`src/rtl/pipelined_addsub.sv`:
```
// ---------------------------------------------------------------------------
// pipelined_addsub
//
// Purpose:
//   Pipelined add/subtract unit. A WIDTH-bit operation is split into STAGES
//   equal chunks of CW = WIDTH/STAGES bits, and one chunk is resolved per
//   clock. The ripple carry is registered between stages. The unit supports a
//   subtract mode and reports a two's-complement overflow flag. A valid/ready
//   handshake with back-pressure surrounds the pipeline.
//
// Parameters:
//   WIDTH   operand/result width in bits (must be a multiple of STAGES)
//   STAGES  number of pipeline stages, 1..WIDTH
//
// Ports:
//   i_clk        clock, every state update happens on the rising edge
//   i_rst_n      synchronous active-low reset
//   i_in_valid   operand beat valid
//   o_in_ready   unit can accept a beat this cycle
//   i_a, i_b     operands (unsigned or two's complement)
//   i_cin        carry-in for add, borrow-in for subtract
//   i_sub        0 = a + b + cin, 1 = a - b - cin
//   o_out_valid  result beat valid
//   i_out_ready  consumer accepts the result this cycle
//   o_sum        result
//   o_cout       raw carry out of the MSB (1 = no borrow when subtracting)
//   o_ovf        two's-complement overflow
// ---------------------------------------------------------------------------
module pipelined_addsub #(
  parameter int WIDTH  = 32,
  parameter int STAGES = 4
) (
  input  logic             i_clk,
  input  logic             i_rst_n,
  input  logic             i_in_valid,
  output logic             o_in_ready,
  input  logic [WIDTH-1:0] i_a,
  input  logic [WIDTH-1:0] i_b,
  input  logic             i_cin,
  input  logic             i_sub,
  output logic             o_out_valid,
  input  logic             i_out_ready,
  output logic [WIDTH-1:0] o_sum,
  output logic             o_cout,
  output logic             o_ovf
);

  localparam int CW   = WIDTH / STAGES;
  localparam int LAST = STAGES - 1;

  // Stage registers. Each stage keeps both whole operands because the upper
  // chunks are still needed downstream and the operand MSBs feed the overflow
  // flag. The sum vector fills in from the bottom, one chunk per stage. The
  // B operand is stored already inverted for subtraction.
  logic [WIDTH-1:0] r_a     [STAGES];
  logic [WIDTH-1:0] r_b     [STAGES];
  logic [WIDTH-1:0] r_sum   [STAGES];
  logic             r_carry [STAGES];
  logic             r_valid [STAGES];

  logic [WIDTH-1:0] w_aIn      [STAGES];
  logic [WIDTH-1:0] w_bIn      [STAGES];
  logic [WIDTH-1:0] w_sumIn    [STAGES];
  logic [WIDTH-1:0] w_sumNext  [STAGES];
  logic             w_cIn      [STAGES];
  logic             w_vIn      [STAGES];
  logic [CW:0]      w_chunk    [STAGES];
  logic             w_stall;

  // A result that is valid but not taken freezes the whole pipeline. No
  // bubbles are squeezed out. That keeps ready a single gate away from the
  // registered out_valid and the consumer's ready.
  assign w_stall    = r_valid[LAST] & ~i_out_ready;
  assign o_in_ready = ~w_stall;

  // Build each stage's inputs and its chunk addition. Stage 0 takes operands
  // straight from the ports. Subtraction is folded in here as a + ~b + ~cin,
  // so every later stage is a plain adder. Each following stage takes the
  // registered state of the stage before it.
  always_comb begin
    w_aIn[0]   = i_a;
    w_bIn[0]   = i_b ^ {WIDTH{i_sub}};
    w_cIn[0]   = i_cin ^ i_sub;
    w_sumIn[0] = '0;
    w_vIn[0]   = i_in_valid;
    for (int k = 1; k < STAGES; k++) begin
      w_aIn[k]   = r_a[k-1];
      w_bIn[k]   = r_b[k-1];
      w_cIn[k]   = r_carry[k-1];
      w_sumIn[k] = r_sum[k-1];
      w_vIn[k]   = r_valid[k-1];
    end
    for (int k = 0; k < STAGES; k++) begin
      w_chunk[k] = {1'b0, w_aIn[k][k*CW +: CW]}
                 + {1'b0, w_bIn[k][k*CW +: CW]}
                 + {{CW{1'b0}}, w_cIn[k]};
      w_sumNext[k] = w_sumIn[k];
      w_sumNext[k][k*CW +: CW] = w_chunk[k][CW-1:0];
    end
  end

  // Advance every stage together unless the output is stalled. Reset clears
  // all state, not only the valid bits. This way the outputs read as zero
  // straight after reset and any in-flight beat is discarded.
  always_ff @(posedge i_clk) begin
    if (!i_rst_n) begin
      for (int k = 0; k < STAGES; k++) begin
        r_a[k]     <= '0;
        r_b[k]     <= '0;
        r_sum[k]   <= '0;
        r_carry[k] <= 1'b0;
        r_valid[k] <= 1'b0;
      end
    end else if (!w_stall) begin
      for (int k = 0; k < STAGES; k++) begin
        r_a[k]     <= w_aIn[k];
        r_b[k]     <= w_bIn[k];
        r_sum[k]   <= w_sumNext[k];
        r_carry[k] <= w_chunk[k][CW];
        r_valid[k] <= w_vIn[k];
      end
    end
  end

  // Overflow uses the already-inverted B held in the last stage. With all
  // registers at zero after reset, this expression also reads zero.
  assign o_out_valid = r_valid[LAST];
  assign o_sum       = r_sum[LAST];
  assign o_cout      = r_carry[LAST];
  assign o_ovf       = (r_a[LAST][WIDTH-1] == r_b[LAST][WIDTH-1])
                     && (r_sum[LAST][WIDTH-1] != r_a[LAST][WIDTH-1]);

endmodule

```
`config.mk`:
```
export PLATFORM = ihp-sg13g2
export DESIGN_NAME = pipelined_addsub
export DESIGN_NICKNAME = d
export VERILOG_FILES = /design/src/rtl/pipelined_addsub.sv
export SDC_FILE = /design/constraint.sdc
export NUM_CORES = 1
export LEC_CHECK = 0
export ABC_AREA = 1
export BUFFER_PORTS_ARGS = -buffer_cell sg13g2_buf_2
export CORE_MARGIN = 30
export CORE_UTILIZATION = 37
export CTS_BUF_LIST = sg13g2_buf_4
export DETAILED_ROUTE_END_ITERATION = 12
export GPL_ROUTABILITY_DRIVEN = 0
export PLACE_DENSITY = 0.66
export SYNTH_ARGS = -nofsm -noshare
export SYNTH_HDL_FRONTEND = slang
export SYNTH_SLANG_ARGS = --single-unit
export TNS_END_PERCENT = 10
```
`constraint.sdc`:
```
create_clock -name i_clk -period 3 [get_ports i_clk]
set_input_delay 0.15 -clock i_clk [delete_from_list [all_inputs] [get_ports i_clk]]
set_output_delay 0.15 -clock i_clk [all_outputs]
set_load 0.03 [all_outputs]
```
`ihp-sg13g2_excerpts/config.mk`:
```
# From ihp-sg13g2/config.mk (excerpt)
# A value set with ?= is a default, which the design's own settings replace.
export DONT_USE_CELLS += \
sg13g2_lgcp_1 \
sg13g2_sighold \
sg13g2_slgcp_1 \
sg13g2_dfrbp_2
export IO_PLACER_V ?= Metal2
export IO_PLACER_H ?= Metal3
export CORE_MARGIN ?= 17.5
export PLACE_DENSITY ?= 0.65
export MIN_ROUTING_LAYER    ?= Metal2
export MAX_ROUTING_LAYER    ?= Metal5
```
`ihp-sg13g2_excerpts/tech.lef`:
```
# From ihp-sg13g2/lef/sg13g2_tech.lef (excerpt)
LAYER Metal1
  TYPE ROUTING ;
  DIRECTION HORIZONTAL ;
  PITCH 0.42 ;
  WIDTH 0.16 ;
END Metal1
LAYER Metal2
  TYPE ROUTING ;
  DIRECTION VERTICAL ;
  PITCH 0.48 ;
  WIDTH 0.20 ;
END Metal2
LAYER Metal3
  TYPE ROUTING ;
  DIRECTION HORIZONTAL ;
  PITCH 0.42 ;
  WIDTH 0.20 ;
END Metal3
LAYER Metal4
  TYPE ROUTING ;
  DIRECTION VERTICAL ;
  PITCH 0.48 ;
  WIDTH 0.20 ;
END Metal4
LAYER Metal5
  TYPE ROUTING ;
  DIRECTION HORIZONTAL ;
  PITCH 0.42 ;
  WIDTH 0.20 ;
END Metal5
# From ihp-sg13g2/lef/sg13g2_stdcell.lef (excerpt)
SITE CoreSite
  CLASS CORE ;
  SIZE 0.48 BY 3.78 ;
END CoreSite
```
`ihp-sg13g2_excerpts/setRC.tcl`:
```
# From ihp-sg13g2/setRC.tcl (excerpt)
# Resistance in kohm and capacitance in pF, per um of wire. Final timing uses extracted values instead.
set_layer_rc -layer Metal2 -resistance 2.53519E-03 -capacitance 1.69121E-04
set_layer_rc -layer Metal3 -resistance 1.54329E-03 -capacitance 1.82832E-04
set_layer_rc -layer Metal4 -resistance 6.31424E-04 -capacitance 1.66454E-04
set_layer_rc -layer Metal5 -resistance 6.84051E-04 -capacitance 8.57431E-05
set_wire_rc -signal -resistance 2.07259E-03 -capacitance 1.73072E-04
set_wire_rc -clock -resistance 2.48603E-03 -capacitance 1.44812E-04
```
`ihp-sg13g2_excerpts/cells.lib`:
```
/* An excerpt, not the whole library; the values are those that the flow read. It holds, for a
   selection of cell families, the type with the most instances after synthesis of run 1. Some cells
   of the worst setup path after synthesis of run 1 are included. Some of that path's arcs have
   their delay table, with only the index points near the path's slews and loads. Of an arc's
   conditions, only those that set its delay on the path are kept. Further tables are examples, with
   their first few index points only. Everything else is left out. */
/* ihp-sg13g2/lib/sg13g2_stdcell_typ_1p20V_25C.lib */
library (sg13g2_stdcell_typ_1p20V_25C) {
  delay_model : table_lookup;
  capacitive_load_unit (1,pf);
  leakage_power_unit : "1pW";
  time_unit : "1ns";
  voltage_unit : "1V";
  input_threshold_pct_fall : 50;
  input_threshold_pct_rise : 50;
  nom_temperature : 25;
  nom_voltage : 1.2;
  output_threshold_pct_fall : 50;
  output_threshold_pct_rise : 50;
  slew_lower_threshold_pct_fall : 20;
  slew_lower_threshold_pct_rise : 20;
  slew_upper_threshold_pct_fall : 80;
  slew_upper_threshold_pct_rise : 80;
  operating_conditions (sg13g2_stdcell_typ_1p20V_25C) {
    process : 1;
    temperature : 25;
    voltage : 1.2;
  }
  lu_table_template (TIMING_DELAY_7x7ds1) {
    variable_1 : input_net_transition;
    variable_2 : total_output_net_capacitance;
  }
  power_lut_template (passive_POWER_7x1ds1) {
    variable_1 : input_transition_time;
  }
  cell (sg13g2_buf_16) {
    area : 45.36;
    pin (X) {
      direction : "output";
      function : "A";
      max_capacitance : 4.8;
      timing () {
        related_pin : "A";
        timing_sense : positive_unate;
        timing_type : combinational;
        cell_fall (TIMING_DELAY_7x7ds1) {
          index_1 ("0.0186, 0.0966, 0.174");
          index_2 ("0.001, 0.3744, 0.624");
          values ( \
            "0.0631229, 0.12956, 0.165312", \
            "0.100157, 0.167888, 0.203552", \
            "0.124746, 0.194519, 0.230303" \
          );
        }
      }
    }
    pin (A) {
      direction : "input";
      capacitance : 0.0170499;
    }
  }
  cell (sg13g2_dfrbpq_1) {
    area : 48.9888;
    cell_leakage_power : 510.516;
    pin (Q) {
      direction : "output";
      function : "IQ";
      max_capacitance : 0.3;
    }
    pin (CLK) {
      direction : "input";
      capacitance : 0.00276968;
      internal_power () {
        rise_power (passive_POWER_7x1ds1) {
          index_1 ("0.0186, 0.0966");
          values ( \
            "0.0110468, 0.0106605" \
          );
        }
      }
    }
    pin (D) {
      direction : "input";
      capacitance : 0.00141962;
    }
    pin (RESET_B) {
      direction : "input";
      capacitance : 0.00508666;
    }
    ff (IQ,IQN) {
      clear : "RESET_B'";
      clocked_on : "CLK";
      next_state : "D";
    }
  }
  cell (sg13g2_nand2_1) {
    area : 7.2576;
    cell_leakage_power : 81.2456;
    pin (Y) {
      direction : "output";
      function : "!(A*B)";
      max_capacitance : 0.3;
    }
    pin (A) {
      direction : "input";
      capacitance : 0.00288593;
    }
    pin (B) {
      direction : "input";
      capacitance : 0.00297812;
    }
  }
  cell (sg13g2_nand2_2) {
    area : 10.8864;
    pin (Y) {
      direction : "output";
      function : "!(A*B)";
      max_capacitance : 0.6;
      timing () {
        related_pin : "A";
        timing_sense : negative_unate;
        timing_type : combinational;
        cell_rise (TIMING_DELAY_7x7ds1) {
          index_1 ("0.0186, 0.0966");
          index_2 ("0.001, 0.0468, 0.078");
          values ( \
            "0.0204448, 0.0866931, 0.130066", \
            "0.0389719, 0.129352, 0.17423" \
          );
        }
        cell_fall (TIMING_DELAY_7x7ds1) {
          index_1 ("0.0186, 0.0966, 0.174");
          index_2 ("0.001, 0.0468, 0.078");
          values ( \
            "0.027759, 0.128487, 0.194985", \
            "0.0486642, 0.169885, 0.237191", \
            "0.0604594, 0.205843, 0.277278" \
          );
        }
      }
    }
    pin (A) {
      direction : "input";
      capacitance : 0.00559162;
    }
    pin (B) {
      direction : "input";
      capacitance : 0.00571313;
    }
  }
  cell (sg13g2_o21ai_1) {
    area : 9.072;
    cell_leakage_power : 126.64;
    pin (Y) {
      direction : "output";
      function : "!((A1+A2)*B1)";
      max_capacitance : 0.3;
      timing () {
        related_pin : "A1";
        timing_sense : negative_unate;
        timing_type : combinational;
        cell_rise (TIMING_DELAY_7x7ds1) {
          index_1 ("0.0186, 0.0966");
          index_2 ("0.001, 0.0234, 0.039");
          values ( \
            "0.0668415, 0.223627, 0.330984", \
            "0.0953483, 0.256032, 0.363672" \
          );
        }
      }
    }
    pin (A1) {
      direction : "input";
      capacitance : 0.00337155;
    }
    pin (A2) {
      direction : "input";
      capacitance : 0.0033406;
    }
    pin (B1) {
      direction : "input";
      capacitance : 0.00320963;
    }
  }
  cell (sg13g2_xnor2_1) {
    area : 14.5152;
    pin (Y) {
      direction : "output";
      function : "!(A^B)";
      max_capacitance : 0.3;
      timing () {
        related_pin : "A";
        timing_sense : positive_unate;
        timing_type : combinational;
        when : "B";
        cell_fall (TIMING_DELAY_7x7ds1) {
          index_1 ("0.0186, 0.0966");
          index_2 ("0.001, 0.0234");
          values ( \
            "0.071193, 0.16795", \
            "0.106734, 0.203694" \
          );
        }
      }
    }
    pin (A) {
      direction : "input";
      capacitance : 0.00562179;
    }
    pin (B) {
      direction : "input";
      capacitance : 0.00508831;
    }
  }
  cell (sg13g2_xor2_1) {
    area : 14.5152;
    pin (X) {
      direction : "output";
      function : "(A^B)";
      max_capacitance : 0.3;
      timing () {
        related_pin : "B";
        timing_sense : positive_unate;
        timing_type : combinational;
        when : "!A";
        cell_fall (TIMING_DELAY_7x7ds1) {
          index_1 ("0.0186, 0.0966, 0.174");
          index_2 ("0.001, 0.0234");
          values ( \
            "0.0809645, 0.141876", \
            "0.112178, 0.174534", \
            "0.133433, 0.197358" \
          );
        }
      }
    }
    pin (A) {
      direction : "input";
      capacitance : 0.00574527;
    }
    pin (B) {
      direction : "input";
      capacitance : 0.00513561;
    }
  }
}
```
* Word-level counts from Yosys, hierarchy flattened *
Memories as Yosys holds them, arrays and structs flattened.
Cells that the tools add are included.

word-level totals
  register bits after elaboration = 0
  RAM bits = 392
  bits of input ports = 70
  memories = 5

memories
  memory   depth  bits a word  rd ports  clocked after memory_dff  write ports  RTL line  text
  r_a      4      32           4         0                         4            55        logic [WIDTH-1:0] r_a [STAGES];
  r_b      4      32           4         0                         4            56        logic [WIDTH-1:0] r_b [STAGES];
  r_sum    4      32           4         0                         4            57        logic [WIDTH-1:0] r_sum [STAGES];
  r_carry  4      1            4         0                         4            58        logic r_carry [STAGES];
  r_valid  4      1            4         0                         4            59        logic r_valid [STAGES];

cells by class
  $add $sub $neg = 8
  eq/ne operators = 2
  muxes and demuxes = 24
  bitwise gates (word level) = 25
  reductions and logical operators = 1

operator list
  kind                 count
  $mux W32             12
  $add A8 B8 Y9        4
  $add A9 B1 Y9        4
  $xor A32 B32 Y32     1
  $or A1 B1 Y1         20
  $mux W1              12
  $not A1 Y1           2
  $and A1 B1 Y1        1
  $eq A1 B1 Y1         1
  $logic_and A1 B1 Y1  1
  $ne A1 B1 Y1         1
  $xor A1 B1 Y1        1

* Longest topological paths before layout *
Gate-level depths: netlist of run 1.

  depth after elaboration = 6
  gate-level depth with buffers = 19
  gate-level depth less buffers = 19

* Worst setup path after synthesis of run 1 *
OpenSTA, ideal clock, no wires.

  path kind = in2reg
  from = input i_sub
  to = memory r_carry[0][0]
  arrival time = 1.224 ns
  data required time = 2.883 ns
  path slack = 1.659 ns
  stages = 18
  buffers on the path = 1
  cell sequence = buf_16 xnor2_1 xor2_1 o21ai_1 nand2_2 nand2_2 nand2_2 nand2_2 nand2_2 nand2_2 nand2_2 nand2_2 nand2_2 nand2_2 nand2_2 nand2_2 nand2_2 nand2_2

RTL lines
  what         RTL line  text
  from (decl)  40        input logic i_sub,
  to (decl)    58

* The excerpt's cells in the synthesized netlist of run 1 *
cells by type
  library cell      count  area of all instances (um^2)
  nand2_1           243    1763.6
  o21ai_1           201    1823.5
  dfrbpq_1          186    9111.9
  xor2_1            37     537.1
  nand2_2           34     370.1
  xnor2_1           28     406.4
  buf_16            1      45.4
  other types (14)  184    1248.3
  all cells         914    15306.3

* Cell delays on the worst setup path before layout of run 1 *
OpenSTA, ideal clock, no wires.

start of the path
  path kind = in2reg
  input arrival = 0.1500 ns

arc by arc
  library cell  arc      edge in and out  input slew (ns)  load capacitance (pF)  cell delay (ns)
  buf_16        A -> X   fall -> fall     0.0000           0.0308                 0.0596
  xnor2_1       A -> Y   fall -> fall     0.0211           0.0073                 0.0994
  xor2_1        B -> X   fall -> fall     0.0633           0.0093                 0.1218
  o21ai_1       A1 -> Y  fall -> rise     0.0838           0.0121                 0.1702
  nand2_2       A -> Y   rise -> fall     0.1571           0.0055                 0.0716
  nand2_2       A -> Y   fall -> rise     0.0523           0.0121                 0.0471
  nand2_2       A -> Y   rise -> fall     0.0446           0.0055                 0.0453
  nand2_2       A -> Y   fall -> rise     0.0413           0.0121                 0.0436
  nand2_2       A -> Y   rise -> fall     0.0446           0.0055                 0.0453
  nand2_2       A -> Y   fall -> rise     0.0413           0.0121                 0.0436
  nand2_2       A -> Y   rise -> fall     0.0448           0.0055                 0.0453
  nand2_2       A -> Y   fall -> rise     0.0413           0.0121                 0.0436
  nand2_2       A -> Y   rise -> fall     0.0448           0.0083                 0.0520
  nand2_2       A -> Y   fall -> rise     0.0490           0.0057                 0.0354
  nand2_2       A -> Y   rise -> fall     0.0352           0.0083                 0.0491
  nand2_2       A -> Y   fall -> rise     0.0453           0.0057                 0.0344
  nand2_2       A -> Y   rise -> fall     0.0324           0.0055                 0.0417
  nand2_2       A -> Y   fall -> rise     0.0351           0.0014                 0.0250

at the end point
  arrival time = 1.2242 ns
  data required time = 2.8828 ns
  path slack = 1.6585 ns

==> flow_summary.toml, run 1 <==
[logic_synthesis]
synthesis.instances = 914
synth_top_area_frac = 0.595
ys_types = 21
ys_seq_area_frac = 0.595
yosysTopAreaCell = "dfrbpq_1"
syn_area_per_cell_um2 = 16.7
synthTopCellsByArea = "dfrbpq_1, o21ai_1, nand2_1"
synth_seq_cells = 186
yosys_warnings = 1
synth_area_um2 = 15300

[timing]
tightest_slew_ns = 0.312
period_share = 0.605
skew_ns = 0.0109
setup_ws_ns = 1.18
maxSlewHeadroom = 0.876
final.min_clock_period_ns = 1.82
max_freq_mhz = 551
drv_slew = 0
drv_fanout = 1
hold_violations = 0
tns_ns = 0
rsz0062_at_grt = "false"
setup_viol = 0

[drt]
drc = 0
via_per_inst = 4.75
drt_pass1_iterations = 4
metal3_length_um = 12400
num_vias = 6302
metal4_length_um = 173
drtIter0Drc = 191
wl_per_cell_um = 21.0
drtAntennaViolNets = 0
wl_metal2_um = 15300
wl_um = 27900

[clock_network]
numClockSinks = 186
insertion_delay_ns = 0.39
root_buffer = "buf_4"
clockBufferDepth = 3
h-tree-depth = 5
clkTransAtPathRegs_ns = 0.04
cts_setup_buffers = 0
cts_tree = "done"
numCtsBuffers = 49

[finish]
drive_gt1_frac = 0.144
fin_nets = 1393
fin_util = 0.472
multi_input_area_um2 = 5260
mostFrequentLayoutCell = "nand2_1"
seq_area_um2 = 9110
fillers = 2445
diodes = 0
layout-area-overhead-vs-synth_pct = 25.6
layout_common_cells = "nand2_1, o21ai_1, dfrbpq_1, tiehi, buf_2"

[run_status]
violations = "fanout limit"
status = "finished, violations left"

[floorplanning]
core_region_area_um2 = 40700
io_pins = 106
die_y_um = 263
rows = 53
tap_cells = 0
dieArea_um2 = 69400
start_util = 0.376
die_x_um = 263

[grt]
grt-ovfl-total = 0
antenna_found_initial = 0
metal2_usage = 0.129
grt_pass1_wl_um = 43500
use_metal4 = 0
grt_pass1_vias = 6848
grt_max_degree = 17
grt_util_metal3 = 0.0894
grt-busiest-layer = "Metal2"
grt_usage = 0.0537

[worst_setup_path]
crit_fanout = 8
r2r-end = "r_sum[3][23]"
critPathLaunchType = "register"
required_ns = 3.26
cp-startpoint = "r_valid[3]"
worstSetupPathType = "reg2reg"
rr_worst_depth = 10
critPathCaptureType = "register"
rrSetupSlack_ns = 1.18
worstSetupEndpoint = "r_sum[3][23]"
r2r_start = "r_valid[3]"
cp.arrival_ns = 2.07

[hold_path]
hold_path.class = "in2reg"
hold_start = "i_out_ready"

[place]
placement.io_buffers = 105
dp_hpwl_um = 21800
dp_slack_ns = 1.13

[run]
cap_violations = 0

[power]
vdd_drop_max_mv = 3.40
powerDensity_nw_per_um2 = 268
p_total_mw = 5.16
p_leak_nw = 1430
## layer usage
metal	vias up	share of wire
Metal1	3656	-
Metal3	37	0.45
Metal4	0	0.0062
Metal2	2609	0.55
Metal5	-	0
## logic make-up after synthesis
kind of cell | share of synthesized area
buffers and inverters | 0.0606
other | 0.000474
DFF | 0.595
AOI/OAI and AO/OA | 0.128
and+or+nand+nor | 0.154
xor gates and xnor gates | 0.0616
## report_power, final
part | internal, mW | total (mW) | switching (mW)
Combinational | 0.164 | 0.383 | 0.218
Sequential | 3.53 | 3.57 | 0.0472
Clock | 0.604 | 1.20 | 0.595
Total | 4.30 | 5.16 | 0.860
## final cells by class
type	instances	area share
clock buffers	49	0.0370
repair buffers	217	0.115
inverters	97	0.0278
clock inverters	6	0.00170
multi-input cells	586	0.274
flip-flops and latches	186	0.474
tie cells	186	0.0702
## cell usage after synthesis
cell type,instances
a21o_1,1
a21oi_1,12
a21oi_2,1
buf_1,39
buf_16,1
buf_2,2
buf_8,2
dfrbpq_1,186
inv_1,96
inv_4,1
nand2_1,243
nand2_2,34
nand2b_1,1
nand3_1,2
nor2_1,23
nor2_2,1
nor2b_1,2
o21ai_1,201
tiehi,1
xnor2_1,28
xor2_1,37
## sequential cells by signal, summed over array words and instances (netlist names)
signal,cells
r_a,49
r_b,49
r_sum,80
r_valid,4
r_carry,4
## worst min-delay path by stage
| stage | to | slack, ns | cells after the start |
|---|---|---|---|
| final | r_valid[3] | 0.02 | 4 |
| after global routing | r_b[0][31] | 0.01 | 3 |
| after CTS | r_b[0][11] | 0.001 | 3 |
| after detailed placement | r_sum[2][4] | 0.28 | 2 |
| after global placement | r_b[2][24] | 0.27 | 2 |
| after floorplan | r_a[0][18] | 0.25 | 2 |
## critical path, cell delays in order, from the launching register on
cell and delay (ns):
dfrbpq_1 0.19, nor2b_1 0.15, inv_1 0.08, nor2_1 0.21, buf_1 0.21, buf_1 0.19, buf_1 0.17, buf_1 0.20
buf_1 0.18, nand2_1 0.08, o21ai_1 0.05
## per-stage QoR
stage	std cells	hold WS, ns	instance area (um^2)
finish	1327	0.0222	19200
global route	1327	0.0134	19200
detailed placement	1222	0.279	17700
floorplan	1099	0.249	16600
global placement	1222	0.274	17700
CTS	1326	0.00119	19200
## timing repair
action                    4_1_cts  5_1_grt
resized for setup               0        0
hold buffers                   49        1
hold endpoints to repair       49        1
No activity file was read; power rests on OpenSTA's default activity.
==> inputs of run 2 (changes only) <==
--- a/config.mk
+++ b/config.mk
@@ -5,14 +5,14 @@
 export SDC_FILE = /design/constraint.sdc
 export NUM_CORES = 1
 export LEC_CHECK = 0
-export ABC_AREA = 1
+export ABC_AREA = 0
 export BUFFER_PORTS_ARGS = -buffer_cell sg13g2_buf_2
 export CORE_MARGIN = 30
 export CORE_UTILIZATION = 37
 export CTS_BUF_LIST = sg13g2_buf_4
 export DETAILED_ROUTE_END_ITERATION = 12
 export GPL_ROUTABILITY_DRIVEN = 0
-export PLACE_DENSITY = 0.66
+export PLACE_DENSITY = 0.65
 export SYNTH_ARGS = -nofsm -noshare
 export SYNTH_HDL_FRONTEND = slang
 export SYNTH_SLANG_ARGS = --single-unit
==> constraint.sdc (replaced) <==
create_clock -name i_clk -period 1.7 [get_ports i_clk]
set_input_delay 0.085 -clock i_clk [delete_from_list [all_inputs] [get_ports i_clk]]
set_output_delay 0.085 -clock i_clk [all_outputs]
set_load 0.03 [all_outputs]
==> run 2 against run 1 <==
The flow still finishes with violations (fanout limit). Sequential share of layout area shrank 4.5 points. Non-clock buffer count increased by 51. Via count up 23%. Register-to-register slack got worse by 0.91 ns. Setup slack worse by 0.95 ns.
==> flow_summary.toml, run 2 <==
[drt]
drtAntennaViolNets = 0
wl_per_cell_um = 21.0
drtIter0Drc = 271
wl_um = 32000
via_per_inst = 5.05
metal3_length_um = 13700
drc = 0
num_vias = 7722
drt_pass1_iterations = 4
metal4_length_um = 261
wl_metal2_um = 18100

[floorplanning]
tap_cells = 0
dieArea_um2 = 75800
start_util = 0.377
rows = 56
die_y_um = 275
die_x_um = 275
io_pins = 106
core_region_area_um2 = 45500

[place]
dp_hpwl_um = 24900
placement.io_buffers = 105
placed_cell_area_um2 = 19600

[timing]
skew_ns = 0.00899
maxSlewHeadroom = 0.888
final.min_clock_period_ns = 1.47
tns_ns = 0
max_freq_mhz = 682
hold_violations = 0
drv_fanout = 1
rsz0062_at_grt = "false"
tightest_slew_ns = 0.280
setup_viol = 0
drv_slew = 0
period_share = 0.862

[logic_synthesis]
synth_top_area_frac = 0.531
synthTopCellsByArea = "dfrbpq_1, nand2_1, a21oi_1"
synthFlopType = "dfrbpq_1"
yosys_warnings = 1
ys_types = 33
syn_area_per_cell_um2 = 15.6
yosysMostFrequentCell = "nand2_1"
synth_common_cells = "nand2_1, dfrbpq_1, a21oi_1"
ys_seq_area_frac = 0.531
synthesis.instances = 1100
synth_seq_cells = 186
yosysTopAreaCell = "dfrbpq_1"
synth_area_um2 = 17100

[clock_network]
root_buffer = "buf_4"
numClockSinks = 186
numCtsBuffers = 49
clkTransAtPathRegs_ns = 0.04
clockBufferDepth = 3
cts_tree = "done"
h-tree-depth = 5
insertion_delay_ns = 0.40

[grt]
grt_pass1_wl_um = 50800
antenna_found_initial = 0
grt_usage = 0.0558
grt_pass1_vias = 8240
grt-ovfl-total = 0
grt_max_degree = 17

[worst_setup_path]
required_ns = 1.99
cp-startpoint = "i_b[0]"
r2r_start = "r_b[0][8]"
cp.arrival_ns = 1.75
r2r-end = "r_sum[1][15]"
critPathCaptureType = "register"
rr_worst_depth = 8
critPathLaunchType = "primary input"
rrSetupSlack_ns = 0.27
crit_fanout = 6
worstSetupPathType = "in2reg"

[finish]
largest_reg_flops = 80
fillers = 2773
fin_util = 0.467
layout_common_cells = "nand2_1, dfrbpq_1, tiehi"
diodes = 0
design_area_um2 = 21300
mostFrequentLayoutCell = "nand2_1"
drive_gt1_frac = 0.109
largest_register = "r_sum"
layout-area-overhead-vs-synth_pct = 24.0
top_regs = "r_sum: 80 flops, r_a: 49 flops, r_b: 49 flops"
fin_nets = 1594

[hold_path]
hold_start = "i_cin"
whs_endpoint = "r_sum[0][0]"
holdPathStages = 5
hold_path.class = "in2reg"

[power]
power_frac_comb = 0.085
pwr-share-seq = 0.685
power.internal_mw = 7.66
swShare = 0.171
p_clk_frac = 0.230
vdd_drop_max_mv = 10.1
p_leak_nw = 1600
p_total_mw = 9.25
powerDensity_nw_per_um2 = 435
power.switching_mw = 1.58

[run_status]
status = "finished, violations left"
violations = "fanout limit"

[run]
cap_violations = 0
==> run 2: cell type report <==
type / count / area, um^2 / share of cell area
sequential: 186 / 9110 / 0.429
multi-input combinational: 814 / 7300 / 0.343
timing repair buffer: 268 / 2650 / 0.125
tie: 186 / 1350 / 0.0635
clock buffer: 49 / 711 / 0.0335
inverter: 19 / 103 / 0.00487
clock inverter: 6 / 32.7 / 0.00154
==> run 2: worst max-delay path, cell delays in order <==
cell and delay (ns):
dlygate4sd3_1 0.35, buf_2 0.11, nor2_2 0.06, nor4_2 0.19, nor4_1 0.09, or4_1 0.27
a221oi_1 0.16, buf_1 0.17, a21oi_2 0.09, mux2_1 0.16, nand2_2 0.04
==> run 2: metal layers <==
layer,vias up,share of wire,track usage
Metal4,0,0.0081,0
Metal2,3289,0.57,0.141
Metal1,4393,-,-
Metal5,-,0,0
Metal3,40,0.43,0.0879
==> run 2: worst max path at each step <==
stage / end / slack [ns] / cells past startpoint
6_report: r_sum[0][7] / 0.23 / 11
5_1_grt: o_in_ready / 0.05 / 6
4_1_cts: o_in_ready / 0.07 / 6
3_5_place_dp: r_sum[0][7] / 0.19 / 10
3_3_place_gp: r_sum[0][7] / 0.23 / 10
2_1_floorplan: r_sum[0][7] / 0.37 / 11
==> run 2: power groups by stage <==
stage,clock [mW],sequential [mW],combinational [mW]
global route,2.37,6.35,0.887
global placement,0,6.40,0.692
floorplan,0,6.40,0.495
finish,2.13,6.33,0.786
CTS,2.18,6.33,0.786
detailed placement,0,6.41,0.705
==> run 2: stage by stage <==
stage | hold slack, ns | worst slack (ns) | cells
global placement | 0.263 | 0.230 | 1415
CTS | 0.000689 | 0.0731 | 1526
floorplan | 0.195 | 0.366 | 1285
finish | 0.0400 | 0.234 | 1528
global route | 0.0238 | 0.0487 | 1528
detailed placement | 0.264 | 0.194 | 1418
==> run 2: repair_timing <==
item                       CTS  global route
hold endpoints to repair    53             2
setup endpoints to repair    0             1
setup buffers                0             0
hold buffers                53             2
gates resized for setup      0             2
==> run 2: kinds of logic (layout without fill, tap and decap cells) <==
family / after synthesis / count (layout) / synth area share
and+or+nand+nor: 513 / 513 / 0.233
AOI/OAI and AO/OA: 212 / 212 / 0.117
DFF: 186 / 186 / 0.531
buffers and inverters: 99 / 342 / 0.0426
xor gates and xnor gates: 88 / 88 / 0.0745
other: 1 / 186 / 0.000423
muxes: 1 / 1 / 0.00106
==> inputs of run 3 (changes only) <==
--- a/config.mk
+++ b/config.mk
@@ -7,12 +7,15 @@
 export LEC_CHECK = 0
 export ABC_AREA = 0
 export BUFFER_PORTS_ARGS = -buffer_cell sg13g2_buf_2
+export CELL_PAD_IN_SITES_DETAIL_PLACEMENT = 1
+export CELL_PAD_IN_SITES_GLOBAL_PLACEMENT = 1
 export CORE_MARGIN = 30
 export CORE_UTILIZATION = 37
 export CTS_BUF_LIST = sg13g2_buf_4
 export DETAILED_ROUTE_END_ITERATION = 12
 export GPL_ROUTABILITY_DRIVEN = 0
-export PLACE_DENSITY = 0.65
+export PLACE_DENSITY = 0.77
+export SLEW_MARGIN = 20
 export SYNTH_ARGS = -nofsm -noshare
 export SYNTH_HDL_FRONTEND = slang
 export SYNTH_SLANG_ARGS = --single-unit
==> constraint.sdc (replaced) <==
create_clock -name i_clk -period 1.7 [get_ports i_clk]
set_input_delay 0.085 -clock i_clk [delete_from_list [all_inputs] [get_ports i_clk]]
set_output_delay 0.085 -clock i_clk [all_outputs]
set_load 0.005 [all_outputs]
==> run 3 against run 2 <==
The run still ends with fanout limit unresolved. Wire length up 8.8%. Flip-flop and latch count unchanged. Clock-buffer cell count unchanged. Cell area down 0.22%. Combinational power down 2%. Global-route usage up 0.53 points. Clock skew up 0.0030 ns. Largest power group unchanged.
==> flow_summary.toml, run 3 (synthesis gave the netlist of run 2 again) <==
[worst_setup_path]
cp-startpoint = "i_b[0]"
worstSetupPathType = "in2reg"
critPathCaptureType = "register"
crit_chain = "dlygate4sd3_1 > buf_2 > nor2_2 > nor4_2 > nor3_1 > or4_1 > a221oi_1 > buf_1 > a21oi_2 > mux2_1 > nand2_2"
r2r-end = "r_sum[2][23]"
crit_fanout = 6
critPathMaxStageDelay_ns = 0.34
r2r_start = "r_b[1][16]"
cp.buffers_inverters = 3
worst_path_max_delay_cell = "dlygate4sd3_1"
required_ns = 1.99
rr_worst_depth = 8
cp.arrival_ns = 1.76
cp_top_family = "simple AND/OR/NAND/NOR gates"
rrSetupSlack_ns = 0.24
critPathLaunchType = "primary input"

[finish]
instances_no_fill = 1524
fillers = 3240
largest_reg_flops = 80
seq_area_um2 = 9110
largest_register = "r_sum"
diodes = 0
top_regs = "r_sum: 80 flops, r_a: 49 flops, r_b: 49 flops"
layout_common_cells = "nand2_1, dfrbpq_1, tiehi"
drive_gt1_frac = 0.110
layout-area-overhead-vs-synth_pct = 23.7
mostFrequentLayoutCell = "nand2_1"
fin_nets = 1590
multi_input_area_um2 = 7300
fin_util = 0.466

[clock_network]
post_cts_resized = 0
clkTransAtPathRegs_ns = 0.05
insertion_delay_ns = 0.41
root_buffer = "buf_4"
h-tree-depth = 5
clockBufferDepth = 3
cts_hold_repair.buffers = 53
cts_setup_buffers = 0
numClockSinks = 186
cts_tree = "done"
numCtsBuffers = 49

[power]
power.switching_mw = 1.59
p_total_mw = 9.25
pwr-share-seq = 0.686
p_leak_nw = 1460
vdd_drop_max_mv = 16.3
swShare = 0.172
power_frac_comb = 0.084
p_clk_frac = 0.231
power.internal_mw = 7.66
powerDensity_nw_per_um2 = 436

[hold_path]
whs_endpoint = "r_sum[0][7]"
hold_path.class = "in2reg"
hold_start = "i_a[6]"
holdPathStages = 5

[timing]
final.min_clock_period_ns = 1.47
setup_viol = 0
max_freq_mhz = 681
tns_ns = 0
drv_slew = 0
tightest_slew_ns = 0.411
maxSlewHeadroom = 0.836
hold_violations = 0
rsz0062_at_grt = "false"
period_share = 0.864
skew_ns = 0.0120
drv_fanout = 1

[floorplanning]
core_region_area_um2 = 45500
die_x_um = 275
die_y_um = 275
tap_cells = 0
io_pins = 106
dieArea_um2 = 75800
rows = 56
start_util = 0.377

[drt]
wl_um = 34900
wl_per_cell_um = 22.9
num_vias = 7944
drt_pass1_iterations = 4
drtIter0Drc = 286
drtAntennaViolNets = 0
wl_metal2_um = 19800
metal3_length_um = 14900
metal4_length_um = 255
via_per_inst = 5.21
drc = 0

[place]
dp_hpwl_um = 27300
placedCellCount = 1416
placement.io_buffers = 105

[grt]
antenna_found_initial = 0
grt_pass1_vias = 8703
grt_max_degree = 17
grt_pass1_wl_um = 55700
grt-ovfl-total = 0
grt_usage = 0.0611

[run_status]
status = "finished, violations left"
violations = "fanout limit"

[run]
cap_violations = 0
-- run 3: worst min-delay path: stages --
cell and delay, ns:
buf_2 0.08, inv_1 0.06, a21oi_2 0.04, mux2_1 0.10, nand2_2 0.04
-- run 3: metrics by stage --
stage | worst slack, ns | cell area, um^2 | hold slack (ns)
2_1_floorplan | 0.366 | 18500 | 0.195
3_5_place_dp | 0.172 | 19600 | 0.264
6_report | 0.232 | 21200 | 0.0356
4_1_cts | 0.235 | 21200 | 0.0139
5_1_grt | 0.0465 | 21200 | 0.00420
3_3_place_gp | 0.183 | 19600 | 0.263
-- run 3: how the worst max path moves through the flow --
stage | end | cells after the start
floorplan | r_sum[0][7] | 11
global placement | r_sum[0][7] | 10
detailed placement | r_sum[0][7] | 10
CTS | r_sum[1][15] | 8
global route | r_sum[1][15] | 8
finish | r_sum[0][7] | 11
-- run 3: area by class of cell --
class,count,share of cell area
clock buffer,49,0.0335
clock inverter,6,0.00154
inverter,19,0.00488
multi-input combinational,814,0.344
sequential,186,0.430
tie,186,0.0636
timing repair buffer,264,0.123
-- run 3: power groups by stage --
stage	sequential (mW)	combinational, mW	clock, mW
after floorplan	6.37	0.494	0
after global placement	6.41	0.676	0
after detailed placement	6.42	0.698	0
after CTS	6.34	0.777	2.19
after global routing	6.35	0.880	2.36
final	6.34	0.774	2.13
-- run 3: layer usage --
metal / track usage / part of all wire / up-vias
Metal5: 0 / 0 / -
Metal4: 0 / 0.0073 / 0
Metal3: 0.0952 / 0.43 / 50
Metal2: 0.155 / 0.57 / 3506
Metal1: - / - / 4388
